[src/rtl/exu_latency_ctrl_pkg.sv]
// Shared constants for the execution-latency controller: state encodings,
// error codes and the default latency-count width.
package exu_latency_ctrl_pkg;

  localparam int LC_MAX_DELAY_WIDTH = 4;

  // 2'b00 is not a legal state. A controller found there returns to IDLE.
  typedef enum logic [1:0] {
    LC_IDLE = 2'b11,
    LC_BUSY = 2'b01,
    LC_VAR  = 2'b10
  } lc_state_e;

  localparam logic [1:0] LC_ERR_NONE    = 2'b00;
  localparam logic [1:0] LC_ERR_ZERO    = 2'b01;
  localparam logic [1:0] LC_ERR_TIMEOUT = 2'b10;
  localparam logic [1:0] LC_ERR_SPUR    = 2'b11;

endpackage

[src/rtl/exu_latency_ctrl_perf_cnt.sv]
// Free-running performance counter. It wraps modulo 2^W, and a clear takes
// priority over an increment.
module exu_perf_cnt #(
  parameter int W = 32
) (
  input  logic         clk,
  input  logic         rst_n,
  input  logic         i_inc,
  input  logic         i_clr,
  output logic [W-1:0] o_cnt
);

  logic [W-1:0] r_cnt;

  // Count up when enabled. A clear always wins.
  always_ff @(posedge clk or negedge rst_n) begin
    if (!rst_n)     r_cnt <= '0;
    else if (i_clr) r_cnt <= '0;
    else if (i_inc) r_cnt <= r_cnt + W'(1);
  end

  assign o_cnt = r_cnt;

endmodule

[src/rtl/exu_latency_ctrl.sv]
// Execution-latency controller. It decides when the current instruction has
// completed and grants exu_ready, which enables the PC/IR refresh.
//
// state | meaning
// IDLE  | no instruction in flight; the next valid IR issues at once
// BUSY  | fixed-latency IR; completes when count reaches target
// VAR   | variable-latency IR; completes on unit_done, or times out at count max
module exu_latency_ctrl
  import exu_latency_ctrl_pkg::*;
#(
  parameter int CNT_W  = LC_MAX_DELAY_WIDTH,
  parameter int PERF_W = 32
) (
  input  logic              clk,
  input  logic              rst_n,
  input  logic [CNT_W-1:0]  lc_i_pc_cycle,
  input  logic              lc_i_var_lat,
  input  logic              lc_i_ifu_valid,
  input  logic              lc_i_unit_done,
  input  logic              lc_i_stall,
  input  logic              lc_i_flush,
  input  logic              lc_i_err_clr,
  input  logic              lc_i_perf_clr,
  output logic              lc_o_exu_ready,
  output logic [1:0]        lc_o_state,
  output logic [CNT_W-1:0]  lc_o_count,
  output logic              lc_o_delay_err,
  output logic [1:0]        lc_o_err_code,
  output logic [PERF_W-1:0] lc_o_busy_cnt,
  output logic [PERF_W-1:0] lc_o_wait_cnt
);

  localparam logic [CNT_W-1:0] CNT_ONE = CNT_W'(1);
  localparam logic [CNT_W-1:0] CNT_MAX = {CNT_W{1'b1}};

  logic [1:0]       r_state;
  logic [CNT_W-1:0] r_count;
  logic [CNT_W-1:0] r_target;
  logic             r_delay_err;
  logic [1:0]       r_err_code;

  logic [1:0]       w_state_nxt;
  logic [CNT_W-1:0] w_count_nxt;
  logic [CNT_W-1:0] w_target_nxt;
  logic             w_done_now;
  logic             w_ready;
  logic             w_legal;
  logic             w_timeout;
  logic             w_err_zero;
  logic             w_err_spur;
  logic [1:0]       w_err_code_new;
  logic             w_busy_inc;
  logic             w_wait_inc;

  // Completion detection and the issue permission.
  always_comb begin
    w_done_now = 1'b0;
    w_legal    = 1'b1;
    case (r_state)
      LC_IDLE: w_done_now = 1'b0;
      LC_BUSY: w_done_now = (r_count == r_target) & ~lc_i_stall;
      LC_VAR:  w_done_now = lc_i_unit_done & ~lc_i_stall;
      default: w_legal    = 1'b0;
    endcase
    w_ready = lc_i_ifu_valid & ~lc_i_stall & ~lc_i_flush &
              ((r_state == LC_IDLE) | w_done_now);
  end

  assign w_timeout = (r_state == LC_VAR) & (r_count == CNT_MAX) &
                     ~lc_i_unit_done & ~lc_i_stall & ~lc_i_flush;

  // Next state, count and target. The order is flush, illegal-state recovery,
  // issue, then stall hold. After those, the state handles its own progress.
  always_comb begin
    w_state_nxt  = r_state;
    w_count_nxt  = r_count;
    w_target_nxt = r_target;
    if (lc_i_flush) begin
      w_state_nxt = LC_IDLE;
      w_count_nxt = CNT_ONE;
    end else if (!w_legal) begin
      w_state_nxt = LC_IDLE;
      w_count_nxt = CNT_ONE;
    end else if (w_ready) begin
      w_state_nxt  = lc_i_var_lat ? LC_VAR : LC_BUSY;
      w_count_nxt  = CNT_ONE;
      w_target_nxt = (lc_i_pc_cycle == '0) ? CNT_ONE : lc_i_pc_cycle;
    end else if (!lc_i_stall) begin
      case (r_state)
        LC_BUSY: begin
          if (w_done_now) w_state_nxt = LC_IDLE;
          else            w_count_nxt = r_count + CNT_ONE;
        end
        LC_VAR: begin
          if (w_done_now) begin
            w_state_nxt = LC_IDLE;
          end else if (r_count == CNT_MAX) begin
            w_state_nxt = LC_IDLE;
            w_count_nxt = CNT_ONE;
          end else begin
            w_count_nxt = r_count + CNT_ONE;
          end
        end
        default: w_state_nxt = r_state;
      endcase
    end
  end

  // Error classification. A zero-cycle issue and a spurious done can occur
  // in the same cycle; the zero-cycle code is recorded.
  always_comb begin
    w_err_zero     = w_ready & (lc_i_pc_cycle == '0);
    w_err_spur     = lc_i_unit_done & (r_state != LC_VAR);
    w_err_code_new = LC_ERR_NONE;
    if (w_err_zero)      w_err_code_new = LC_ERR_ZERO;
    else if (w_err_spur) w_err_code_new = LC_ERR_SPUR;
    else if (w_timeout)  w_err_code_new = LC_ERR_TIMEOUT;
  end

  // Controller state register.
  always_ff @(posedge clk or negedge rst_n) begin
    if (!rst_n) begin
      r_state  <= LC_IDLE;
      r_count  <= CNT_ONE;
      r_target <= CNT_ONE;
    end else begin
      r_state  <= w_state_nxt;
      r_count  <= w_count_nxt;
      r_target <= w_target_nxt;
    end
  end

  // Sticky error. It keeps the first error. A clear that arrives with a new
  // error lets the new error be recorded.
  always_ff @(posedge clk or negedge rst_n) begin
    if (!rst_n) begin
      r_delay_err <= 1'b0;
      r_err_code  <= LC_ERR_NONE;
    end else if ((w_err_code_new != LC_ERR_NONE) && (!r_delay_err || lc_i_err_clr)) begin
      r_delay_err <= 1'b1;
      r_err_code  <= w_err_code_new;
    end else if (lc_i_err_clr) begin
      r_delay_err <= 1'b0;
      r_err_code  <= LC_ERR_NONE;
    end
  end

  assign w_busy_inc = (r_state == LC_BUSY) | (r_state == LC_VAR);
  assign w_wait_inc = (r_state == LC_IDLE) & ~lc_i_ifu_valid;

  exu_perf_cnt #(.W(PERF_W)) u_busy_cnt (
    .clk   (clk),
    .rst_n (rst_n),
    .i_inc (w_busy_inc),
    .i_clr (lc_i_perf_clr),
    .o_cnt (lc_o_busy_cnt)
  );

  exu_perf_cnt #(.W(PERF_W)) u_wait_cnt (
    .clk   (clk),
    .rst_n (rst_n),
    .i_inc (w_wait_inc),
    .i_clr (lc_i_perf_clr),
    .o_cnt (lc_o_wait_cnt)
  );

  assign lc_o_exu_ready = w_ready;
  assign lc_o_state     = r_state;
  assign lc_o_count     = r_count;
  assign lc_o_delay_err = r_delay_err;
  assign lc_o_err_code  = r_err_code;

endmodule

[config.mk]
export PLATFORM = asap7
export DESIGN_NAME = exu_latency_ctrl
export DESIGN_NICKNAME = d
export VERILOG_FILES = /design/src/rtl/exu_latency_ctrl_pkg.sv /design/src/rtl/exu_latency_ctrl_perf_cnt.sv /design/src/rtl/exu_latency_ctrl.sv
export SDC_FILE = /design/constraint.sdc
export NUM_CORES = 1
export LEC_CHECK = 0
export BUFFER_PORTS_ARGS = -buffer_cell BUFx2_ASAP7_75t_R
export CELL_PAD_IN_SITES_DETAIL_PLACEMENT = 0
export CELL_PAD_IN_SITES_GLOBAL_PLACEMENT = 1
export CORE_MARGIN = 1
export CORE_UTILIZATION = 46
export CORNER = BC
export DETAILED_ROUTE_END_ITERATION = 10
export PLACE_DENSITY_LB_ADDON = 0.1
export SKIP_CTS_REPAIR_TIMING = 1
export SLEW_MARGIN = 15
export SYNTH_ARGS = -nofsm -noshare
export SYNTH_HDL_FRONTEND = slang
export SYNTH_HIERARCHICAL = 1
export SYNTH_MINIMUM_KEEP_SIZE = 0
export SYNTH_SLANG_ARGS = --single-unit
export TNS_END_PERCENT = 20
[constraint.sdc]
# times in ps, capacitances in fF
create_clock -name clk -period 280 [get_ports clk]
set_input_delay 14 -clock clk [delete_from_list [all_inputs] [get_ports clk]]
set_output_delay 14 -clock clk [all_outputs]
set_load 10 [all_outputs]
==> summary.txt, run 1 <==
outcome: completed
Worst setup SP type: register
Non-Filler Instances: 769
post-synthesis sequential area ratio: 0.422
Crit Reg-Reg Endpoint: u_wait_cnt/o_cnt[11]
most frequent cell on the critical path: BUFx3
clock tree from TritonCTS: done
Critical Path Max Stage Delay: 49 ps
CP Data Arrival Time: 252 ps
Core Region: 148 um^2
worst setup path end: lc_o_exu_ready
Crit-path slowest cell: DFFASRHQNx1
Max Transition Viols Final: 0
ANT cells: 0
Rel. slew slack: 0.486
Top FF cell, synth: DFFASRHQNx1
Post-DP HPWL: 1.07 mm
Initial DRT Pass Iterations: 4
Worst Reg-to-Reg Cells: 7
mean number of vias per cell: 6.82
Rows: 45
setup ws final: 13.6 ps
placed insts: 735
die area: 204 um^2
GRT Util Overall: 0.0876
final hold vios: 0
power per cell area: 8500 nW/um^2
P_leak: 43.5 nW
Critical path origin: lc_o_state[0]
RSZ-0062 raised after global routing: false
Routed WL per cell: 1.88 um
fin nets: 687
Hold Crit Start: lc_i_flush
htree depth: 3
syn avg cell area: 0.139 um^2
Area Growth Syn to Fin: 20.4%
Synth top area share: 0.422
dpl ws: 45.0 ps
total number of vias: 5,242
CTS Buf Count: 9
CTS root buf: BUFx4
largest cells by area after synthesis: DFFASRHQNx1 (42%), XNOR2x2 (8.1%), OR4x1 (6.0%), AND2x2 (5.7%), OR3x1 (5.4%)
P_sw: 0.241 mW
Syn. warnings: 34
clock skew: 3.55 ps
Die W: 14.3 um
fmax: 3.75 GHz
fraction of layout cells with a size suffix above 1: 0.361
vias in the first global route: 4,789
Internal Power: 0.467 mW
largest net degree at the start of global routing: 33
reg2reg start: lc_o_state[1]
Iteration-0 DRC Markers: 132
most instantiated cells after synthesis: INVx1 (85), DFFASRHQNx1 (77), AND2x2 (45)
crit path cell chain: BUFx3, OR2x2, OR5x1, AO21x2, INVx2, BUFx3
DRC viols: 0
peak supply drop: 2.41 mV
Post-synth ARST share: 1.00
WHS: 3.46 ps
Die Span Y: 14.3 um
Tmin final: 266 ps
WL final: 1.45 mm
crit path kind: reg -> out
Clock Pin Slew Worst Setup and Hold Paths: 19 ps
setup_tns: 0 ps
clk buf depth: 2
GR Overflow Total: 0
synth unique cells: 36
Combinational Power Share: 0.183
worst hold path class: in -> reg
IO Count: 87
crit path max fanout: 10
Sw Share: 0.340
post-route ant nets: 0
pin slew with the least headroom to its limit: 165 ps
Final Setup Violations: 0
port buffer count: 86
synthesized netlist cell count: 498
clock power share: 0.442
# clock sinks: 77
flops & latches, synth: 77
gp weighted congestion: 0.576
Synth area leader: DFFASRHQNx1
Clock Latency Late Sink: 48 ps
max_cap viols: 0
Initial Utilization: 0.467
Seq pwr share: 0.376
Reg2Reg Setup Slack: 41 ps
Final Cycle Share: 0.951
synthesized area: 69.2 um^2
WP data required: 266 ps
most numerous cell in the Yosys netlist: INVx1
first-pass GRT wire length: 2.35 mm
Critical Path End Type: output port
## worst min-delay path by stage
stage	end	slack, ps	cells after the start
finish	lc_o_delay_err	3	4
global route	r_target[2]	0.8	4
CTS	lc_o_state[0]	-30	2
detailed placement	lc_o_state[0]	23	2
global placement	lc_o_state[0]	23	2
floorplan	lc_o_count[0]	-12	0
## sequential cells by signal, summed over array words and instances, names as in the netlist
name	count
lc_o_state	2
lc_o_err_code	2
lc_o_count	4
u_wait_cnt/o_cnt	32
u_busy_cnt/o_cnt	32
lc_o_delay_err	1
r_target	4
## through the flow
step                      power (mW)  utilization  cell area, um^2
final                          0.709        0.562             83.4
after global routing           0.730        0.562             83.4
after CTS                      0.706        0.553             82.0
after detailed placement       0.397        0.540             80.1
after global placement         0.397        0.540             80.1
after floorplan                0.371            -             72.5
## placed cells by master, fill, tap and decap left out, types with 6 or more instances in the layout
cell type,n
BUFx4,9
AO21x1,6
BUFx2,104
AND3x1,19
DFFASRHQNx1,77
XNOR2x1,10
TIEHIx1,77
AND2x2,45
XNOR2x2,35
OAI21x1,16
OA21x2,7
OR4x1,41
INVx1,85
OR3x1,43
OR5x1,28
NAND2x1,13
BUFx3,6
OR2x2,16
## worst max-delay path, delay by kind of cell, from the launching register on
family | cells | cell delay (ps)
buf+inv | 3 | 64
simple gates | 2 | 58
flops | 1 | 49
compound gates | 1 | 32
## cell type report
cell class | instances | area [um^2]
clock buffer | 14 | 1.81
clock inverter | 2 | 0.146
fill | 850 | 64.9
inverter | 87 | 3.83
multi-input combinational | 313 | 34.4
sequential | 77 | 29.2
tap | 90 | 2.62
tie | 77 | 3.37
timing repair buffer | 109 | 8.03
## logic make-up after synthesis
| kind of cell | after synthesis | synth area share |
|---|---|---|
| simple gates | 218 | 0.301 |
| xor+xnor | 50 | 0.118 |
| compound gates | 45 | 0.0764 |
| other cells | 3 | 0.00190 |
| buf+inv | 105 | 0.0806 |
| flops | 77 | 0.422 |
## metal layers
layer / routed length [um] / GRT usage / vias up / share of wire
M7: 0 / 0 / - / 0
M4: 108 / 0.0247 / 61 / 0.075
M5: 38 / 0.0269 / 0 / 0.026
M6: 0 / 0 / 0 / 0
M3: 698 / 0.164 / 290 / 0.48
M1: - / - / 1948 / -
M2: 602 / 0.215 / 2943 / 0.42
## power groups by stage
| stage | logic [mW] | registers (mW) | clock network (mW) |
|---|---|---|---|
| floorplan | 0.0990 | 0.272 | 0 |
| global placement | 0.123 | 0.274 | 0 |
| detailed placement | 0.123 | 0.274 | 0 |
| CTS | 0.124 | 0.266 | 0.316 |
| global route | 0.136 | 0.267 | 0.328 |
| finish | 0.130 | 0.266 | 0.313 |
Note: power is estimated with default switching activity, not from simulation.
==> run 2: changes to the inputs <==
--- a/config.mk
+++ b/config.mk
@@ -5,13 +5,15 @@
 export SDC_FILE = /design/constraint.sdc
 export NUM_CORES = 1
 export LEC_CHECK = 0
+export ABC_AREA = 1
 export BUFFER_PORTS_ARGS = -buffer_cell BUFx2_ASAP7_75t_R
 export CELL_PAD_IN_SITES_DETAIL_PLACEMENT = 0
 export CELL_PAD_IN_SITES_GLOBAL_PLACEMENT = 1
 export CORE_MARGIN = 1
-export CORE_UTILIZATION = 46
+export CORE_UTILIZATION = 47
 export CORNER = BC
 export DETAILED_ROUTE_END_ITERATION = 10
+export GPL_ROUTABILITY_DRIVEN = 0
 export PLACE_DENSITY_LB_ADDON = 0.1
 export SKIP_CTS_REPAIR_TIMING = 1
 export SLEW_MARGIN = 15
==> constraint.sdc (replaced) <==
# times in ps, capacitances in fF
create_clock -name clk -period 300 [get_ports clk]
set_input_delay 15 -clock clk [delete_from_list [all_inputs] [get_ports clk]]
set_output_delay 15 -clock clk [all_outputs]
set_load 10 [all_outputs]
==> run 2 against run 1 <==
  * Clock skew shrank 0.30 ps
  * First-iteration DRC count down 19%
  * Count of clock-buffer cells in the layout fell by 1
  * Cell area up 22%
  * Largest power group unchanged
  * Highest routed layer unchanged
==> summary.txt, run 2 <==
pin slew with the least headroom to its limit: 103 ps (was 165 ps)
Non-Filler Instances: 966 (was 769)
most numerous cell in the Yosys netlist: NOR2x1 (was INVx1)
fin nets: 877 (was 687)
max_cap viols: 0 (unchanged)
Critical Path End Type: output port (unchanged)
synthesized netlist cell count: 680 (was 498)
CTS Buf Count: 9 (unchanged)
WP data required: 285 ps (was 266 ps)
final hold vios: 0 (unchanged)
post-route ant nets: 0 (unchanged)
clock tree from TritonCTS: done (unchanged)
clock skew: 3.25 ps (was 3.55 ps)
DRC viols: 0 (unchanged)
IO Count: 87 (unchanged)
fraction of layout cells with a size suffix above 1: 0.252 (was 0.361)
power per cell area: 7220 nW/um^2 (was 8500 nW/um^2)
worst hold path class: in -> reg (unchanged)
dpl ws: 47.9 ps (was 45.0 ps)
peak supply drop: 3.06 mV (was 2.41 mV)
die area: 242 um^2 (was 204 um^2)
Crit Reg-Reg Endpoint: u_busy_cnt/o_cnt[12] (was u_wait_cnt/o_cnt[11])
GRT Util Overall: 0.0915 (was 0.0876)
Critical path origin: lc_o_state[1] (was lc_o_state[0])
crit path max fanout: 10 (unchanged)
Post-synth ARST share: 1.00 (unchanged)
RSZ-0062 raised after global routing: false (unchanged)
largest net degree at the start of global routing: 40 (was 33)
clk buf depth: 2 (unchanged)
Initial DRT Pass Iterations: 4 (unchanged)
Routed WL per cell: 1.85 um (was 1.88 um)
post-synthesis sequential area ratio: 0.338 (was 0.422)
htree depth: 3 (unchanged)
Area Growth Syn to Fin: 17.2% (was 20.4%)
Die W: 15.6 um (was 14.3 um)
Rel. slew slack: 0.679 (was 0.486)
Clock Latency Late Sink: 48 ps (about the same)
Clock Pin Slew Worst Setup and Hold Paths: 18 ps (was 19 ps)
Synth area leader: DFFASRHQNx1 (unchanged)
synth unique cells: 33 (was 36)
flops & latches, synth: 77 (unchanged)
Iteration-0 DRC Markers: 107 (was 132)
Initial Utilization: 0.484 (was 0.467)
Syn. warnings: 34 (unchanged)
port buffer count: 86 (unchanged)
Top FF cell, synth: DFFASRHQNx1 (unchanged)
Post-DP HPWL: 1.42 mm (was 1.07 mm)
Hold Path Sink: r_target[3] (was lc_o_delay_err)
syn avg cell area: 0.127 um^2 (was 0.139 um^2)
GR Overflow Total: 0 (unchanged)
commonest non-fill, non-tap cells in the layout: NOR2x1 (116), INVx1 (111), BUFx2 (103) (was BUFx2 (104), INVx1 (85), DFFASRHQNx1 (77), TIEHIx1 (77), AND2x2 (45))
largest cells by area after synthesis: DFFASRHQNx1 (34%), NOR2x1 (12%), NAND2x1 (10%), NOR3x1 (6.1%), OAI21x1 (5.8%) (was DFFASRHQNx1 (42%), XNOR2x2 (8.1%), OR4x1 (6.0%), AND2x2 (5.7%), OR3x1 (5.4%))
Worst Reg-to-Reg Cells: 11 (was 7)
reg2reg start: lc_o_state[1] (unchanged)
Layout Utilization: 0.567 (was 0.562)
Core Region: 179 um^2 (was 148 um^2)
Max Transition Viols Final: 0 (unchanged)
Final Setup Violations: 0 (unchanged)
Reg2Reg Setup Slack: 57 ps (was 41 ps)
synthesized area: 86.5 um^2 (was 69.2 um^2)
Worst setup SP type: register (unchanged)
P_leak: 47.9 nW (was 43.5 nW)
total number of vias: 6,174 (was 5,242)
placed insts: 931 (was 735)
Rows: 49 (was 45)
ANT cells: 0 (unchanged)
CP Data Arrival Time: 267 ps (was 252 ps)
Synth top area share: 0.338 (was 0.422)
outcome: completed (unchanged)
most instantiated cells after synthesis: NOR2x1 (116), INVx1 (111), NAND2x1 (102) (was INVx1 (85), DFFASRHQNx1 (77), AND2x2 (45))
crit path kind: reg -> out (unchanged)
most common cell after layout, fill and taps aside: NOR2x1 (was BUFx2)
setup ws final: 18.5 ps (was 13.6 ps)
Worst Hold Depth: 4 (unchanged)
setup_tns: 0 ps (unchanged)
vias in the first global route: 5,759 (was 4,789)
mean number of vias per cell: 6.39 (was 6.82)
fmax: 3.55 GHz
# clock sinks: 77 (unchanged)
Hold Crit Start: lc_i_pc_cycle[3] (was lc_i_flush)
WL final: 1.79 mm (was 1.45 mm)
CTS root buf: BUFx4 (unchanged)
number of fill cells in the layout: 1,069 (was 850)
first-pass GRT wire length: 2.88 mm (was 2.35 mm)
Tmin final: 282 ps
Die Span Y: 15.6 um (was 14.3 um)
Final Cycle Share: 0.938
[run 2: cell count changes in the layout (fill, tap and decap cells not counted), moves of 16 or more]
cell	before	now
NOR2x1	4	116
NAND2x1	13	102
OR3x1	43	1
OR4x1	41	4
NOR3x1	0	33
XNOR2x2	35	4
OR5x1	28	0
OAI21x1	16	43
INVx1	85	111
NAND3x1	2	23
OR2x2	16	0
[run 2: power breakdown]
part	leakage, nW	total (mW)	internal, mW	switching, mW
Sequential	7.89	0.260	0.244	0.0158
Combinational	38.4	0.174	0.0605	0.114
Clock	1.62	0.298	0.157	0.140
Total	47.9	0.732	0.461	0.270
[run 2: worst max path at each step]
stage                                       to  slack (ps)
final                           lc_o_exu_ready          18
after global routing            lc_o_exu_ready           7
after CTS                       lc_o_exu_ready           4
after detailed placement  u_busy_cnt/o_cnt[12]          48
after global placement    u_busy_cnt/o_cnt[18]          55
after floorplan           u_busy_cnt/o_cnt[16]          49
[run 2: worst max-delay path: stages, from the launching register on]
cell and delay (ps):
DFFASRHQNx1 44, BUFx6f 18, INVx4 6, NAND2x2 11, NAND2x2 24, AND2x4 21, NAND2x2 7, AOI21x1 25
BUFx3 27, BUFx2 30
[run 2: cells by family (layout without fill, tap and decap cells)]
family / Yosys count / in the layout / synth area share
and+or+nand+nor: 366 / 366 / 0.445
buffers and inverters: 129 / 243 / 0.0793
AOI/OAI and AO/OA: 99 / 99 / 0.126
DFF: 77 / 77 / 0.338
xor gates and xnor gates: 6 / 6 / 0.0111
other: 3 / 77 / 0.00152
[run 2: cell type report]
type / count / area [um^2] / share of cell area
Tap cell: 98 / 2.86 / 0.0282
Inverter: 117 / 5.35 / 0.0528
Clock inverter: 2 / 0.146 / 0.00144
Timing Repair Buffer: 111 / 8.33 / 0.0822
Clock buffer: 13 / 1.79 / 0.0177
Multi-Input combinational cell: 471 / 50.3 / 0.496
Tie cell: 77 / 3.37 / 0.0332
Sequential cell: 77 / 29.2 / 0.288
[run 2: stage by stage]
| step | hold slack, ps | area (um^2) | total power [mW] |
|---|---|---|---|
| after detailed placement | 26.6 | 97.8 | 0.434 |
| after global routing | 1.49 | 101 | 0.753 |
| after CTS | -26.7 | 99.7 | 0.729 |
| after floorplan | -10.8 | 89.7 | 0.407 |
| after global placement | 27.7 | 97.8 | 0.433 |
| final | 3.40 | 101 | 0.732 |
[run 2: per-layer routing]
| metal | routed length (um) | GRT usage | vias to the layer above | part of all wire |
|---|---|---|---|---|
| M1 | - | - | 2398 | - |
| M2 | 762 | 0.225 | 3453 | 0.43 |
| M3 | 843 | 0.176 | 273 | 0.47 |
| M4 | 134 | 0.0215 | 50 | 0.075 |
| M5 | 50 | 0.0254 | 0 | 0.028 |
| M6 | 0 | 0 | 0 | 0 |
| M7 | 0 | 0 | - | 0 |
==> run 3: changes to the inputs <==
--- a/config.mk
+++ b/config.mk
@@ -5,18 +5,16 @@
 export SDC_FILE = /design/constraint.sdc
 export NUM_CORES = 1
 export LEC_CHECK = 0
-export ABC_AREA = 1
 export BUFFER_PORTS_ARGS = -buffer_cell BUFx2_ASAP7_75t_R
 export CELL_PAD_IN_SITES_DETAIL_PLACEMENT = 0
 export CELL_PAD_IN_SITES_GLOBAL_PLACEMENT = 1
 export CORE_MARGIN = 1
-export CORE_UTILIZATION = 47
+export CORE_UTILIZATION = 46
 export CORNER = BC
 export DETAILED_ROUTE_END_ITERATION = 10
 export GPL_ROUTABILITY_DRIVEN = 0
 export PLACE_DENSITY_LB_ADDON = 0.1
 export SKIP_CTS_REPAIR_TIMING = 1
-export SLEW_MARGIN = 15
 export SYNTH_ARGS = -nofsm -noshare
 export SYNTH_HDL_FRONTEND = slang
 export SYNTH_HIERARCHICAL = 1
==> run 3 against run 2 <==
  * Sequential power decreased by 4%
  * Largest power group unchanged
  * Total power shrank 12%
  * Worst setup slack worse by 2.6 ps
  * Critical endpoint unchanged
==> summary.txt, run 3 (synthesis gave the netlist of run 1 again) <==
Initial DRT Pass Iterations: 3 (was 4)
power per cell area: 7720 nW/um^2 (was 7220 nW/um^2)
Core Region: 148 um^2 (was 179 um^2)
DRC viols: 0 (unchanged)
WL final: 1.47 mm (was 1.79 mm)
worst hold path class: in -> reg (unchanged)
Rel. slew slack: 0.480 (was 0.679)
Rows: 45 (was 49)
port buffer count: 86 (unchanged)
most common cell after layout, fill and taps aside: BUFx2 (was NOR2x1)
Final Setup Violations: 0 (unchanged)
post-route ant nets: 0 (unchanged)
RSZ-0062 raised after global routing: false (unchanged)
Tmin final: 284 ps (was 282 ps)
fmax: 3.52 GHz (was 3.55 GHz)
mean number of vias per cell: 6.96 (was 6.39)
WP data required: 285 ps (about the same)
Clock Latency Late Sink: 48 ps (about the same)
Hold Crit Start: lc_i_err_clr (was lc_i_pc_cycle[3])
max_cap viols: 0 (unchanged)
CTS root buf: BUFx4 (unchanged)
reg2reg start: u_busy_cnt/o_cnt[2] (was lc_o_state[1])
peak supply drop: 2.09 mV (was 3.06 mV)
final hold vios: 0 (unchanged)
Worst setup SP type: register (unchanged)
GR Overflow Total: 0 (unchanged)
setup_tns: 0 ps (unchanged)
Critical Path End Type: output port (unchanged)
# clock sinks: 77 (unchanged)
die area: 204 um^2 (was 242 um^2)
total number of vias: 5,329 (was 6,174)
CTS Buf Count: 9 (unchanged)
Critical path origin: lc_o_count[2] (was lc_o_state[1])
number of fill cells in the layout: 844 (was 1,069)
vias in the first global route: 4,641 (was 5,759)
crit path max fanout: 9 (was 10)
Routed WL per cell: 1.91 um (was 1.85 um)
fraction of layout cells with a size suffix above 1: 0.357 (was 0.252)
largest net degree at the start of global routing: 35 (was 40)
commonest non-fill, non-tap cells in the layout: BUFx2 (106), INVx1 (85), DFFASRHQNx1 (77), TIEHIx1 (77), AND2x2 (45) (was NOR2x1 (116), INVx1 (111), BUFx2 (103))
Initial Utilization: 0.467 (was 0.484)
pin slew with the least headroom to its limit: 166 ps (was 103 ps)
FF+latch area: 29.2 um^2 (unchanged)
Max Transition Viols Final: 0 (unchanged)
outcome: completed (unchanged)
Tot Pwr: 0.640 mW (was 0.732 mW)
Die W: 14.3 um (was 15.6 um)
fin nets: 684 (was 877)
area of the multi-input gates: 34.3 um^2 (was 50.3 um^2)
Die Span Y: 14.3 um (was 15.6 um)
first-pass GRT wire length: 2.34 mm (was 2.88 mm)
Area Growth Syn to Fin: 19.8% (was 17.2%)
P_leak: 43.0 nW (was 47.9 nW)
Iteration-0 DRC Markers: 92 (was 107)
crit path kind: reg -> out (unchanged)
Post-DP HPWL: 1.09 mm (was 1.42 mm)
clk buf depth: 2 (unchanged)
IO Count: 87 (unchanged)
htree depth: 3 (unchanged)
Clock Pin Slew Worst Setup and Hold Paths: 19 ps (was 18 ps)
GRT Util Overall: 0.0877 (was 0.0915)
clock tree from TritonCTS: done (unchanged)
clock skew: 4.14 ps (was 3.25 ps)
CP Data Arrival Time: 269 ps (was 267 ps)
ANT cells: 0 (unchanged)
Final Cycle Share: 0.947 (was 0.938)
run 3: cell types whose count changed in the layout (fill, tap and decap cells not counted), moves of 28 or more:
cell     previous run  this run
OR5x1               0        28
NOR3x1             33         0
OR4x1               4        41
NOR2x1            116         4
XNOR2x2             4        35
OR3x1               1        43
NAND2x1           102        13
run 3: final timing paths:
kind / end / slack (ps) / depth (start not counted)
setup / recovery: lc_o_exu_ready / 16 / 5
max in group asynchronous: u_wait_cnt/o_cnt[25] / 219 / 4
hold / removal: lc_o_delay_err / 2 / 5
min in group asynchronous: u_busy_cnt/o_cnt[14] / 7 / 3
setup reg to reg: u_busy_cnt/o_cnt[11] / 62 / 5
hold reg to reg: lc_o_count[3] / 45 / 1
run 3: cell type report:
class | instances | share of cell area
Timing Repair Buffer | 106 | 0.0939
Clock buffer | 16 | 0.0216
Multi-Input combinational cell | 313 | 0.414
Sequential cell | 77 | 0.352
Tap cell | 90 | 0.0316
Tie cell | 77 | 0.0406
Inverter | 87 | 0.0462
run 3: through the flow:
stage                     utilization  hold WS [ps]  area, um^2  setup WS, ps  std cells
after CTS                       0.551         -26.9        81.8          15.4        750
after global placement          0.539          24.4        80.0          69.0        734
after detailed placement        0.539          24.8        80.0          64.9        734
after global routing            0.559         0.115        82.9          8.38        766
final                           0.559          2.25        82.9          15.9        766
after floorplan                     -         -10.8        72.5          55.7        572
run 3: worst max-delay path, cell delays in order (launching register included):
cell and delay [ps]:
DFFASRHQNx1 65, XOR2x1 28, OR5x1 40, AO21x1 37, INVx2 19, BUFx2 30
run 3: power breakdown:
| part | switching [mW] | internal, mW |
|---|---|---|
| clock network | 0.131 | 0.141 |
| logic | 0.0777 | 0.0427 |
| registers | 0.00926 | 0.239 |
| total | 0.218 | 0.423 |
run 3: metal layers:
layer | up-vias | track usage | wire (um)
M3 | 323 | 0.160 | 692
M4 | 58 | 0.0258 | 111
M1 | 1941 | - | -
M6 | 0 | 0 | 0
M5 | 0 | 0.0281 | 41
M2 | 3007 | 0.218 | 621
M7 | - | 0 | 0
